## config.mk

```make
export PLATFORM = asap7
export DESIGN_NAME = gzip_stored_inflate
export DESIGN_NICKNAME = d
export VERILOG_FILES = /design/src/rtl/gzip_stored_inflate.sv
export SDC_FILE = /design/constraint.sdc
export NUM_CORES = 1
export LEC_CHECK = 0
export ABC_AREA = 1
export BUFFER_PORTS_ARGS = -buffer_cell BUFx2_ASAP7_75t_R
export CAP_MARGIN = 20
export CORE_MARGIN = 1
export CORE_UTILIZATION = 50
export CORNER = BC
export CTS_CLUSTER_DIAMETER = 8
export DETAILED_ROUTE_END_ITERATION = 8
export PLACE_DENSITY = 0.7
export SYNTH_ARGS = -nofsm -noshare
export SYNTH_HDL_FRONTEND = slang
export SYNTH_SLANG_ARGS = --single-unit
export TNS_END_PERCENT = 100
```

## constraint.sdc

```tcl
# times in ps, capacitances in fF
create_clock -name clk -period 375 [get_ports clk]
set_clock_uncertainty 10 [all_clocks]
set_input_delay 75 -clock clk [delete_from_list [all_inputs] [get_ports clk]]
set_output_delay 75 -clock clk [all_outputs]
set_load 1 [all_outputs]
```

## src/rtl/gzip_stored_inflate.sv

```systemverilog
// gzip_stored_inflate: decodes a gzip member whose DEFLATE payload holds only
// stored blocks. Bytes arrive from a FWFT FIFO and the payload is passed straight
// to an output FIFO. CRC32 and ISIZE are recomputed and checked against the
// trailer, and the results are held in sticky status bits.
module gzip_stored_inflate (
  input  logic        clk,
  input  logic        rst,
  input  logic [7:0]  din_in,
  input  logic        empty_in,
  output logic        rd_en_in,
  output logic [7:0]  dout_out,
  output logic        wr_en_out,
  input  logic        full_out,
  output logic        done,
  output logic        hdr_error,
  output logic        btype_error,
  output logic        len_error,
  output logic        crc_error,
  output logic        isize_error,
  output logic [31:0] crc_out,
  output logic [31:0] isize_out
);

  typedef enum logic [2:0] {
    S_HDR,
    S_BLKHDR,
    S_LEN,
    S_COPY,
    S_TRAILER,
    S_DONE,
    S_ERR
  } state_t;

  state_t state, state_next;

  logic [3:0]  byte_cnt;   // byte index within HDR / LEN / TRAILER
  logic [15:0] copy_cnt;   // payload bytes left in the current block
  logic        bfinal;
  logic        hdr_bad;    // any header check failed so far
  logic [23:0] len_sr;     // LEN/NLEN bytes received so far, LSB first
  logic [55:0] trl_sr;     // trailer bytes received so far, LSB first
  logic [31:0] crc_reg;    // non-inverted CRC register
  logic [31:0] isize_reg;

  logic        take;       // a byte is consumed this cycle
  logic        xfer;       // a payload byte is passed through this cycle
  logic        hdr_byte_bad;
  logic [31:0] len_word;
  logic [63:0] trl_word;
  logic [31:0] crc_next;

  // Reflected CRC32 (poly 0xEDB88320), one byte processed LSB first.
  function automatic logic [31:0] crc_update(input logic [31:0] c, input logic [7:0] d);
    logic [31:0] r;
    r = c ^ {24'h000000, d};
    for (int unsigned i = 0; i < 8; i++) begin
      r = r[0] ? ((r >> 1) ^ 32'hEDB88320) : (r >> 1);
    end
    return r;
  endfunction

  // Next-state, consume/transfer strobes and assembled multi-byte fields.
  always_comb begin
    state_next   = state;
    take         = 1'b0;
    xfer         = 1'b0;
    len_word     = {din_in, len_sr};
    trl_word     = {din_in, trl_sr};
    crc_next     = crc_update(crc_reg, din_in);
    hdr_byte_bad = 1'b0;
    case (byte_cnt)
      4'd0:    hdr_byte_bad = (din_in != 8'h1F);
      4'd1:    hdr_byte_bad = (din_in != 8'h8B);
      4'd2:    hdr_byte_bad = (din_in != 8'h08);
      4'd3:    hdr_byte_bad = (din_in != 8'h00);
      default: hdr_byte_bad = 1'b0;
    endcase
    case (state)
      S_HDR: begin
        take = !empty_in;
        if (take && byte_cnt == 4'd9) begin
          state_next = (hdr_bad || hdr_byte_bad) ? S_ERR : S_BLKHDR;
        end
      end
      S_BLKHDR: begin
        take = !empty_in;
        if (take) begin
          state_next = (din_in[2:1] != 2'b00) ? S_ERR : S_LEN;
        end
      end
      S_LEN: begin
        take = !empty_in;
        if (take && byte_cnt == 4'd3) begin
          if (len_word[31:16] != ~len_word[15:0]) begin
            state_next = S_ERR;
          end else if (len_word[15:0] == 16'h0000) begin
            state_next = bfinal ? S_TRAILER : S_BLKHDR;
          end else begin
            state_next = S_COPY;
          end
        end
      end
      S_COPY: begin
        take = !empty_in && !full_out;
        xfer = take;
        if (take && copy_cnt == 16'd1) begin
          state_next = bfinal ? S_TRAILER : S_BLKHDR;
        end
      end
      S_TRAILER: begin
        take = !empty_in;
        if (take && byte_cnt == 4'd7) begin
          state_next = S_DONE;
        end
      end
      default: begin
        take = 1'b0;
      end
    endcase
  end

  assign rd_en_in  = take && !rst;
  assign wr_en_out = xfer && !rst;
  assign dout_out  = din_in;
  assign crc_out   = ~crc_reg;
  assign isize_out = isize_reg;

  // State register.
  always_ff @(posedge clk) begin
    if (rst) begin
      state <= S_HDR;
    end else begin
      state <= state_next;
    end
  end

  // Field capture, counters, CRC/ISIZE accumulation and sticky status.
  always_ff @(posedge clk) begin
    if (rst) begin
      byte_cnt    <= '0;
      copy_cnt    <= '0;
      bfinal      <= 1'b0;
      hdr_bad     <= 1'b0;
      len_sr      <= '0;
      trl_sr      <= '0;
      crc_reg     <= '1;
      isize_reg   <= '0;
      done        <= 1'b0;
      hdr_error   <= 1'b0;
      btype_error <= 1'b0;
      len_error   <= 1'b0;
      crc_error   <= 1'b0;
      isize_error <= 1'b0;
    end else if (take) begin
      case (state)
        S_HDR: begin
          hdr_bad <= hdr_bad | hdr_byte_bad;
          if (byte_cnt == 4'd9) begin
            byte_cnt <= '0;
            if (hdr_bad || hdr_byte_bad) begin
              hdr_error <= 1'b1;
            end
          end else begin
            byte_cnt <= byte_cnt + 4'd1;
          end
        end
        S_BLKHDR: begin
          bfinal   <= din_in[0];
          byte_cnt <= '0;
          if (din_in[2:1] != 2'b00) begin
            btype_error <= 1'b1;
          end
        end
        S_LEN: begin
          len_sr <= {din_in, len_sr[23:8]};
          if (byte_cnt == 4'd3) begin
            byte_cnt <= '0;
            copy_cnt <= len_word[15:0];
            if (len_word[31:16] != ~len_word[15:0]) begin
              len_error <= 1'b1;
            end
          end else begin
            byte_cnt <= byte_cnt + 4'd1;
          end
        end
        S_COPY: begin
          copy_cnt  <= copy_cnt - 16'd1;
          crc_reg   <= crc_next;
          isize_reg <= isize_reg + 32'd1;
        end
        S_TRAILER: begin
          trl_sr <= {din_in, trl_sr[55:8]};
          if (byte_cnt == 4'd7) begin
            byte_cnt    <= '0;
            done        <= 1'b1;
            crc_error   <= (trl_word[31:0] != ~crc_reg);
            isize_error <= (trl_word[63:32] != isize_reg);
          end else begin
            byte_cnt <= byte_cnt + 4'd1;
          end
        end
        default: begin
          byte_cnt <= byte_cnt;
        end
      endcase
    end
  end

endmodule

```

==> results_dict.tcl, run 1 <==
set metrics [dict create \
    status "finished, final reports clean" \
    core_um2 300 \
    netlist.area_leader.share 0.335 \
    firstDrtPassIters 5 \
    vias_per_cell 7.58 \
    start_util 0.507 \
    syn_to_final_growth_pct 8.99 \
    cts_tree "done" \
    worstPathArrival_ps 268 \
    dr_total_vias 10400 \
    dieArea_um2 378 \
    largest_reg_flops 56 \
    timing.final.ws_setup_ps 21.6 \
    min_period_ps 353 \
    ys.flop_type "DFFHQNx1" \
    port_buffers 91 \
    grt_max_degree 83 \
    cts_buffer_depth 2 \
    grt_pass1_vias 9483 \
    tightest_slew_ps 147 \
    pin_count 92 \
    crit_type "reg2out" \
    synth_area_per_cell_um2 0.129 \
    crit_path_frequent_cell "NOR2x2" \
    pre_cts_ws_ps 56.5 \
    synth_area_um2 152 \
    synthArstFlopShare 0 \
    root_buffer "BUFx4" \
    crit_slowest_cell "DFFHQNx1" \
    rsz0062_at_grt "false" \
    post_cts_resized 0 \
    clk_latency_ps 65 \
    drive_above_1_share 0.288 \
    routed_wl_um 3220 \
    wl_m4_um 254 \
    max_slew_margin 0.541 \
    drc 0 \
    synth_cell_types 35 \
    die_w_um 19.5 \
    syn_nets 1192 \
    fin_tns_setup_ps 0 \
    yosysTopAreaCell "DFFHQNx1" \
    required_ps 290 \
    wl_per_cell_um 2.34 \
    crit_path_start_kind "flop" \
    cts-buffers-inserted 17 \
    endpoint_kind "output port" \
    hold_buffers 0 \
    die_h_um 19.5 \
    overflow 0 \
    hp-class "reg2reg" \
    fp-row-count 64 \
    n_antenna_cell 0 \
    drt-m2-wl_um 1320 \
    htreeDepth 4 \
    post-route-util 0.552 \
    maxSlewViolCount 0 \
    drt-initial-drc-count 206 \
    cp_slowest_stage_delay_ps 52 \
    cp_max_fo 12 \
    synth_area_leaders "DFFHQNx1 (34%), AOI21x1 (9.3%), AO21x1 (9.2%)" \
    grt_pass1_wl_um 4970 \
    synth-seq-cells 175 \
    hold_viol 0 \
    yosys_warnings 1 \
    yosysSeqAreaShare 0.335 \
    fin_nets 1248 \
    wl_m3_um 1590 \
    powerDensity_nw_per_um2 9300 \
    fmax_ghz 2.83 \
    p_leak_nw 110 \
    path_cells "INVx3 -> NOR2x2 -> NAND2x2 -> NOR2x2 -> AND2x2 -> BUFx2" \
    peakVddDrop_mv 3.32 \
    fin_crit_sh 0.942 \
    groute.usage.overall 0.102 \
    place.gp.congestion 0.568 \
    synthCells 1180 \
    ant_nets 0 \
    setup-violations-final 0 \
    clk_pin_slew_ps 14 \
    cts_setup_buffers 0 \
    dp_hpwl_um 2360 \
    drv_cap 0 \
    clock_sinks 175 \
]
==> critical path: cells and delay by family (launching register included) <==
family	cells	cell delay (ps)
buf+inv	2	39
simple gates	4	106
flops	1	52
==> kinds of logic (layout without fill, tap and decap cells) <==
logic type / after synthesis / count (layout) / share of synthesized area
simple gates: 286 / 287 / 0.186
compound gates: 378 / 378 / 0.262
xor+xnor: 137 / 137 / 0.144
fa+ha+maj: 1 / 1 / 0.000862
flops: 175 / 175 / 0.335
buf+inv: 203 / 271 / 0.0714
==> power by group <==
group	internal, W	leakage (nW)	switching [W]
sequential	0.000703	27.5	0.00000140
clock	0.000355	5.42	0.000329
combinational	0.0000849	77.3	0.0000710
==> cells in the final DEF, fill, tap and decap left out, types with 7 or more instances in the layout <==
cell	synthesis	routed
AND2x2	26	26
AND3x1	32	32
AND4x1	18	18
AND5x1	11	11
AO21x1	161	161
AOI21x1	121	121
AOI22x1	10	10
BUFx10	0	16
BUFx2	64	90
BUFx3	2	10
DFFHQNx1	175	175
INVx1	135	133
NAND2x1	85	86
NAND3x1	16	16
NOR2x1	57	57
NOR3x1	11	11
OA211x2	9	9
OA21x2	27	27
OA22x2	7	7
OAI21x1	35	35
OR4x1	10	10
XNOR2x2	60	60
XOR2x2	76	76
==> cell usage after synthesis, drive strengths merged, types with 2 or more instances <==
master,count
AND3,32
AND2,26
XNOR2,60
AO21,161
NAND2,89
DFFHQN,175
OR4,10
NAND3,16
OR2,6
NOR3,11
AND5,11
OR5,2
OA211,9
OR3,2
XOR2,77
OAI21,35
OA21,27
AND4,18
AOI21,121
NOR2,63
AOI211,5
BUF,66
OA22,7
INV,137
AOI22,10
==> layout make-up <==
type / instances / area, µm²
Clock buffer: 19 / 4.24
Clock inverter: 13 / 2.71
Fill cell: 1566 / 134
Inverter: 137 / 6.07
Multi-Input combinational cell: 803 / 90.5
Sequential cell: 175 / 51.0
Tap cell: 128 / 3.73
Timing Repair Buffer: 102 / 7.73
==> final timing paths <==
path                   to  cells past startpoint  startpoint  slack (ps)
min reg2reg     trl_sr[3]                      1   trl_sr[3]          27
min             trl_sr[3]                      1   trl_sr[3]          27
max             wr_en_out                      6    state[2]          22
max reg2reg  copy_cnt[12]                     11    state[2]          65
==> metal layers <==
layer	GRT usage	share of wire
M2	0.244	0.41
M3	0.208	0.49
M5	0.0183	0.019
M4	0.0237	0.079
M6	0	0
M7	0	0
==> through the flow <==
| step | hold slack, ps | instance area [µm²] | power [W] | instances |
|---|---|---|---|---|
| floorplan | 25.1 | 152 | 0.000870 | 1180 |
| global placement | 26.2 | 159 | 0.000884 | 1344 |
| detailed placement | 26.7 | 159 | 0.000884 | 1344 |
| CTS | 27.0 | 166 | 0.00155 | 1376 |
| global route | 28.2 | 166 | 0.00157 | 1377 |
| finish | 26.5 | 166 | 0.00154 | 1377 |
Power figures use the tool's default switching activity.
==> inputs of run 2 (changes only) <==
--- a/config.mk
+++ b/config.mk
@@ -5,7 +5,6 @@
 export SDC_FILE = /design/constraint.sdc
 export NUM_CORES = 1
 export LEC_CHECK = 0
-export ABC_AREA = 1
 export BUFFER_PORTS_ARGS = -buffer_cell BUFx2_ASAP7_75t_R
 export CAP_MARGIN = 20
 export CORE_MARGIN = 1
@@ -13,7 +12,8 @@
 export CORNER = BC
 export CTS_CLUSTER_DIAMETER = 8
 export DETAILED_ROUTE_END_ITERATION = 8
-export PLACE_DENSITY = 0.7
+export PLACE_DENSITY_LB_ADDON = 0.08
+export SKIP_CTS_REPAIR_TIMING = 1
 export SYNTH_ARGS = -nofsm -noshare
 export SYNTH_HDL_FRONTEND = slang
 export SYNTH_SLANG_ARGS = --single-unit
==> run 2 against run 1 <==
Effect of this change:
- flip-flop and latch count stayed put
- worst hold slack worse by 1.5 ps
- sequential share of layout area increased by 2.3 points
- area after synthesis is 6.3% lower
- via count fell by 7.3%
- final cell count decreased by 7.3%
- count of clock-buffer cells in the layout is 2 higher
- non-clock buffer count unchanged
- clock power fell by 3.7%
- critical endpoint unchanged
- largest power group unchanged
- highest routed layer unchanged
==> results_dict.tcl, run 2 <==
set metrics [dict create \
    place.gp.congestion 0.555 \
    maxSlewViolCount 0 \
    layout_commonest_cell "DFFHQNx1" \
    dp_hpwl_um 2210 \
    status "finished, final reports clean" \
    yosysSeqAreaShare 0.357 \
    min_period_ps 355 \
    cts-buffers-inserted 17 \
    die_w_um 18.9 \
    drt-initial-drc-count 243 \
    fmax_ghz 2.81 \
    clk_pin_slew_ps 13 \
    cts_buffer_depth 2 \
    htreeDepth 4 \
    synth_area_per_cell_um2 0.131 \
    rsz0062_at_grt "false" \
    multiInputGateArea_um2 81.6 \
    dr_total_vias 9683 \
    vias_per_cell 7.58 \
    seqCellArea_um2 51.0 \
    ant_nets 0 \
    synth_area_leaders "DFFHQNx1 (36%), XNOR2x2 (12%), NAND2x1 (7.9%)" \
    cp_slowest_stage_delay_ps 64 \
    crit_type "reg2out" \
    core_um2 282 \
    path_cells "INVx1 -> AND3x1 -> BUFx3 -> AND3x1 -> BUFx2" \
    start_util 0.506 \
    drive_above_1_share 0.394 \
    wl_per_cell_um 2.43 \
    grt_pass1_wl_um 4750 \
    p_leak_nw 113 \
    yosys_warnings 1 \
    synthArstFlopShare 0 \
    cts_tree "done" \
    crit_path_frequent_cell "AND3x1" \
    synth_area_um2 143 \
    fin_nets 1152 \
    largest_reg_flops 56 \
    synth-seq-cells 175 \
    tightest_slew_ps 299 \
    required_ps 290 \
    syn_nets 1103 \
    grt_max_degree 139 \
    drv_cap 0 \
    firstDrtPassIters 4 \
    syn_to_final_growth_pct 8.30 \
    crit_path_start_kind "flop" \
    grt_pass1_vias 8485 \
    groute.usage.overall 0.105 \
    final.fill_count 1506 \
    root_buffer "BUFx4" \
    finalPower_w 0.00150 \
    die_h_um 18.9 \
    setup-violations-final 0 \
    port_buffers 91 \
    fp-row-count 62 \
    powerDensity_nw_per_um2 9680 \
    yosysTopAreaCell "DFFHQNx1" \
    fin_crit_sh 0.948 \
    worstPathArrival_ps 270 \
    synth_cell_types 33 \
    layout_common_cells "DFFHQNx1 (175), NAND2x1 (129), INVx1 (108)" \
    hp-class "in2reg" \
    max_slew_margin 0.0659 \
    dieArea_um2 357 \
    hold_viol 0 \
    yosys.cell_count.top_type "DFFHQNx1" \
    clock_sinks 175 \
    worstRegToRegCells 8 \
    pin_count 92 \
    endpoint_kind "output port" \
    crit_slowest_cell "DFFHQNx1" \
    fin_tns_setup_ps 0 \
    clk_latency_ps 65 \
    routed_wl_um 3110 \
    netlist.area_leader.share 0.357 \
    whs_path_depth 3 \
    overflow 0 \
    n_antenna_cell 0 \
    cp_max_fo 12 \
    ys.flop_type "DFFHQNx1" \
    synth_common_cells "DFFHQNx1 (175), NAND2x1 (129), INVx1 (109), XNOR2x2 (104), OA211x2 (93)" \
    peakVddDrop_mv 3.55 \
    synthCells 1091 \
    drc 0 \
]
==> run 2: cell count changes after synthesis, moves of 26 or more <==
cell	before	now
AOI21x1	121	11
NAND2x1	85	129
XOR2x2	76	39
OR3x1	2	41
AO21x1	161	62
XNOR2x2	60	104
OA211x2	9	93
INVx1	135	109
==> run 2: area by class of cell <==
class	count	area share
clock buffers	21	0.0287
clock inverters	11	0.00877
inverters	110	0.0313
multi-input cells	734	0.528
flip-flops and latches	175	0.330
well taps	124	0.0234
repair buffers	102	0.0503
==> run 2: worst paths after layout <==
kind / slack (ps) / end / start
max: 20 / wr_en_out / state[0]
min reg2reg: 27 / hdr_error / hdr_error
min: 25 / copy_cnt[3] / rst
max reg2reg: 64 / isize_out[27] / state[2]
==> run 2: logic make-up after synthesis <==
| family | count (synthesis) | share of synthesized area |
|---|---|---|
| DFF | 175 | 0.357 |
| AOI/OAI and AO/OA | 222 | 0.173 |
| buffers and inverters | 182 | 0.0713 |
| and+or+nand+nor | 364 | 0.232 |
| xor gates and xnor gates | 148 | 0.167 |
==> run 2: layer usage <==
layer  GRT usage  wire length, µm  vias up
M1             -                -     3771
M2         0.267             1350     5370
M3         0.199             1470      461
M4        0.0227              224       81
M5        0.0250               71        0
M6             0                0        0
M7             0                0        -
==> run 2: stage by stage <==
stage               setup slack, ps  std cells  area (µm²)  hold slack (ps)   util
finish                         19.6       1277         155             25.0  0.548
global route                   9.66       1277         155             22.0  0.548
CTS                            18.9       1277         155             22.6  0.548
detailed placement             34.3       1245         149             26.7  0.528
global placement               37.4       1245         149             26.4  0.528
floorplan                      54.3       1091         143             25.3      -
==> run 2: power by group <==
part	total, W	switching [W]	internal, W
logic	0.000132	0.0000568	0.0000753
registers	0.000705	0.00000139	0.000703
clock network	0.000659	0.000303	0.000356
total	0.00150	0.000362	0.00113
==> run 2: worst max-delay path: cells and delay by family, from the launching register on <==
family	cells	cell delay, ps
buf+inv	3	71
simple gates	2	67
flops	1	64
==> inputs of run 3 (changes only) <==
--- a/config.mk
+++ b/config.mk
@@ -8,7 +8,7 @@
 export BUFFER_PORTS_ARGS = -buffer_cell BUFx2_ASAP7_75t_R
 export CAP_MARGIN = 20
 export CORE_MARGIN = 1
-export CORE_UTILIZATION = 50
+export CORE_UTILIZATION = 55
 export CORNER = BC
 export CTS_CLUSTER_DIAMETER = 8
 export DETAILED_ROUTE_END_ITERATION = 8
==> run 3 against run 2 <==
Effect of this change:
- register-to-register slack improved by 17 ps
- sequential share of layout area decreased by 0.34 points
- utilization up 6.3 points
- sequential power barely moved
- flip-flop and latch count unchanged
- count of clock-buffer cells in the layout up 2
- final cell count shrank 0.31%
- fmax rose by 0.21%
- design area increased by 1.0%
- first-iteration DRC count is 7.4% higher
==> results_dict.tcl, run 3 (same netlist as run 2, synthesis figures left out) <==
set metrics [dict create \
    seq_power_share 0.442 \
    instances_no_fill 1273 \
    combinationalPowerShare 0.083 \
    drv_cap 0 \
    finalPower_w 0.00159 \
    endpoint_kind "output port" \
    clk_pin_slew_ps 16 \
    root_buffer "BUFx4" \
    maxSlewViolCount 0 \
    p_leak_nw 114 \
    rsz0062_at_grt "false" \
    crit_type "reg2out" \
    clockPowerShare 0.476 \
    largest_reg_flops 56 \
    fmax_ghz 2.82 \
    grt_pass1_vias 8795 \
    die_w_um 18.1 \
    hold_viol 0 \
    htreeDepth 4 \
    clock_sinks 175 \
    placed_cells 1241 \
    cp_max_fo 14 \
    drt-initial-drc-count 261 \
    intPower_w 0.00122 \
    routed_wl_um 3030 \
    die_h_um 18.1 \
    min_period_ps 355 \
    cts_tree "done" \
    grt_pass1_wl_um 4620 \
    wl_m3_um 1460 \
    wl_m4_um 251 \
    fp-row-count 59 \
    vias_per_cell 7.56 \
    pin_count 92 \
    groute.usage.overall 0.111 \
    peakVddDrop_mv 4.33 \
    ant_nets 0 \
    dp_hpwl_um 2180 \
    setup-violations-final 0 \
    worstPathArrival_ps 270 \
    start_util 0.559 \
    syn_to_final_growth_pct 9.44 \
    drc 0 \
    p_sw_w 0.000375 \
    overflow 0 \
    final.fill_count 1395 \
    max_slew_margin 0.494 \
    fin_tns_setup_ps 0 \
    layout_common_cells "DFFHQNx1 (175), NAND2x1 (129), INVx1 (108)" \
    cts-buffers-inserted 17 \
    required_ps 290 \
    crit_path_start_kind "flop" \
    dieArea_um2 328 \
    n_antenna_cell 0 \
    drive_above_1_share 0.395 \
    status "finished, final reports clean" \
    fin_nets 1154 \
    wl_per_cell_um 2.38 \
    tightest_slew_ps 162 \
    place.gp.congestion 0.565 \
    power.share.switching 0.235 \
    layout_commonest_cell "DFFHQNx1" \
    firstDrtPassIters 4 \
    fin_crit_sh 0.946 \
    dr_total_vias 9624 \
    clk_latency_ps 65 \
    grt_max_degree 65 \
    drt-m2-wl_um 1250 \
    core_um2 255 \
    port_buffers 91 \
    cts_buffer_depth 2 \
    powerDensity_nw_per_um2 10200 \
    hp-class "reg2reg" \
]
-- run 3: changes by cell type in the layout (fill, tap and decap cells not counted), moves of 2 or more --
| cell | delta |
|---|---|
| INVx3 | -3 |
| BUFx6f | -3 |
| INVx6 | -2 |
| BUFx3 | +5 |
| CKINVDCx5p33 | +2 |
| BUFx24 | +2 |
-- run 3: per-layer routing --
layer / GRT usage / up-vias / share of wire
M7: 0 / - / 0
M6: 0 / 0 / 0
M5: 0.0218 / 0 / 0.021
M4: 0.0251 / 78 / 0.083
M3: 0.217 / 481 / 0.48
M2: 0.279 / 5290 / 0.41
M1: - / 3775 / -
-- run 3: path summary, 6_finish.rpt --
kind | from | end | slack, ps | depth (start not counted)
setup / recovery | state[1] | wr_en_out | 20 | 5
hold / removal | len_error | len_error | 26 | 1
hold reg to reg | len_error | len_error | 26 | 1
setup reg to reg | state[1] | copy_cnt[14] | 81 | 7
-- run 3: through the flow --
stage	setup WS (ps)	hold slack, ps	util	cell area (µm²)
after global routing	11.2	28.0	0.611	156
after floorplan	54.3	25.3	-	143
after detailed placement	38.4	26.5	0.582	149
after global placement	40.3	26.2	0.582	149
after CTS	21.9	26.7	0.611	156
final	20.3	26.2	0.611	156
-- run 3: layout make-up --
| type | instances | area, µm² | share of cell area |
|---|---|---|---|
| Sequential cell | 175 | 51.0 | 0.327 |
| Tap cell | 118 | 3.44 | 0.0220 |
| Multi-Input combinational cell | 734 | 81.6 | 0.522 |
| Timing Repair Buffer | 104 | 7.77 | 0.0497 |
| Inverter | 110 | 4.84 | 0.0310 |
| Clock inverter | 9 | 2.11 | 0.0135 |
| Clock buffer | 23 | 5.47 | 0.0350 |
-- run 3: worst max-delay path, cell delays in order (launching register included) --
cell and delay, ps:
DFFHQNx1 63, INVx1 29, AND3x1 44, BUFx3 30, AND3x1 20, BUFx2 14
-- run 3: power by group through the flow --
stage | logic, W | registers (W) | clock network (W)
6_report | 0.000132 | 0.000704 | 0.000758
5_1_grt | 0.000135 | 0.000703 | 0.000783
4_1_cts | 0.000131 | 0.000705 | 0.000761
3_5_place_dp | 0.000131 | 0.000729 | 0
3_3_place_gp | 0.000131 | 0.000729 | 0
2_1_floorplan | 0.000122 | 0.000729 | 0
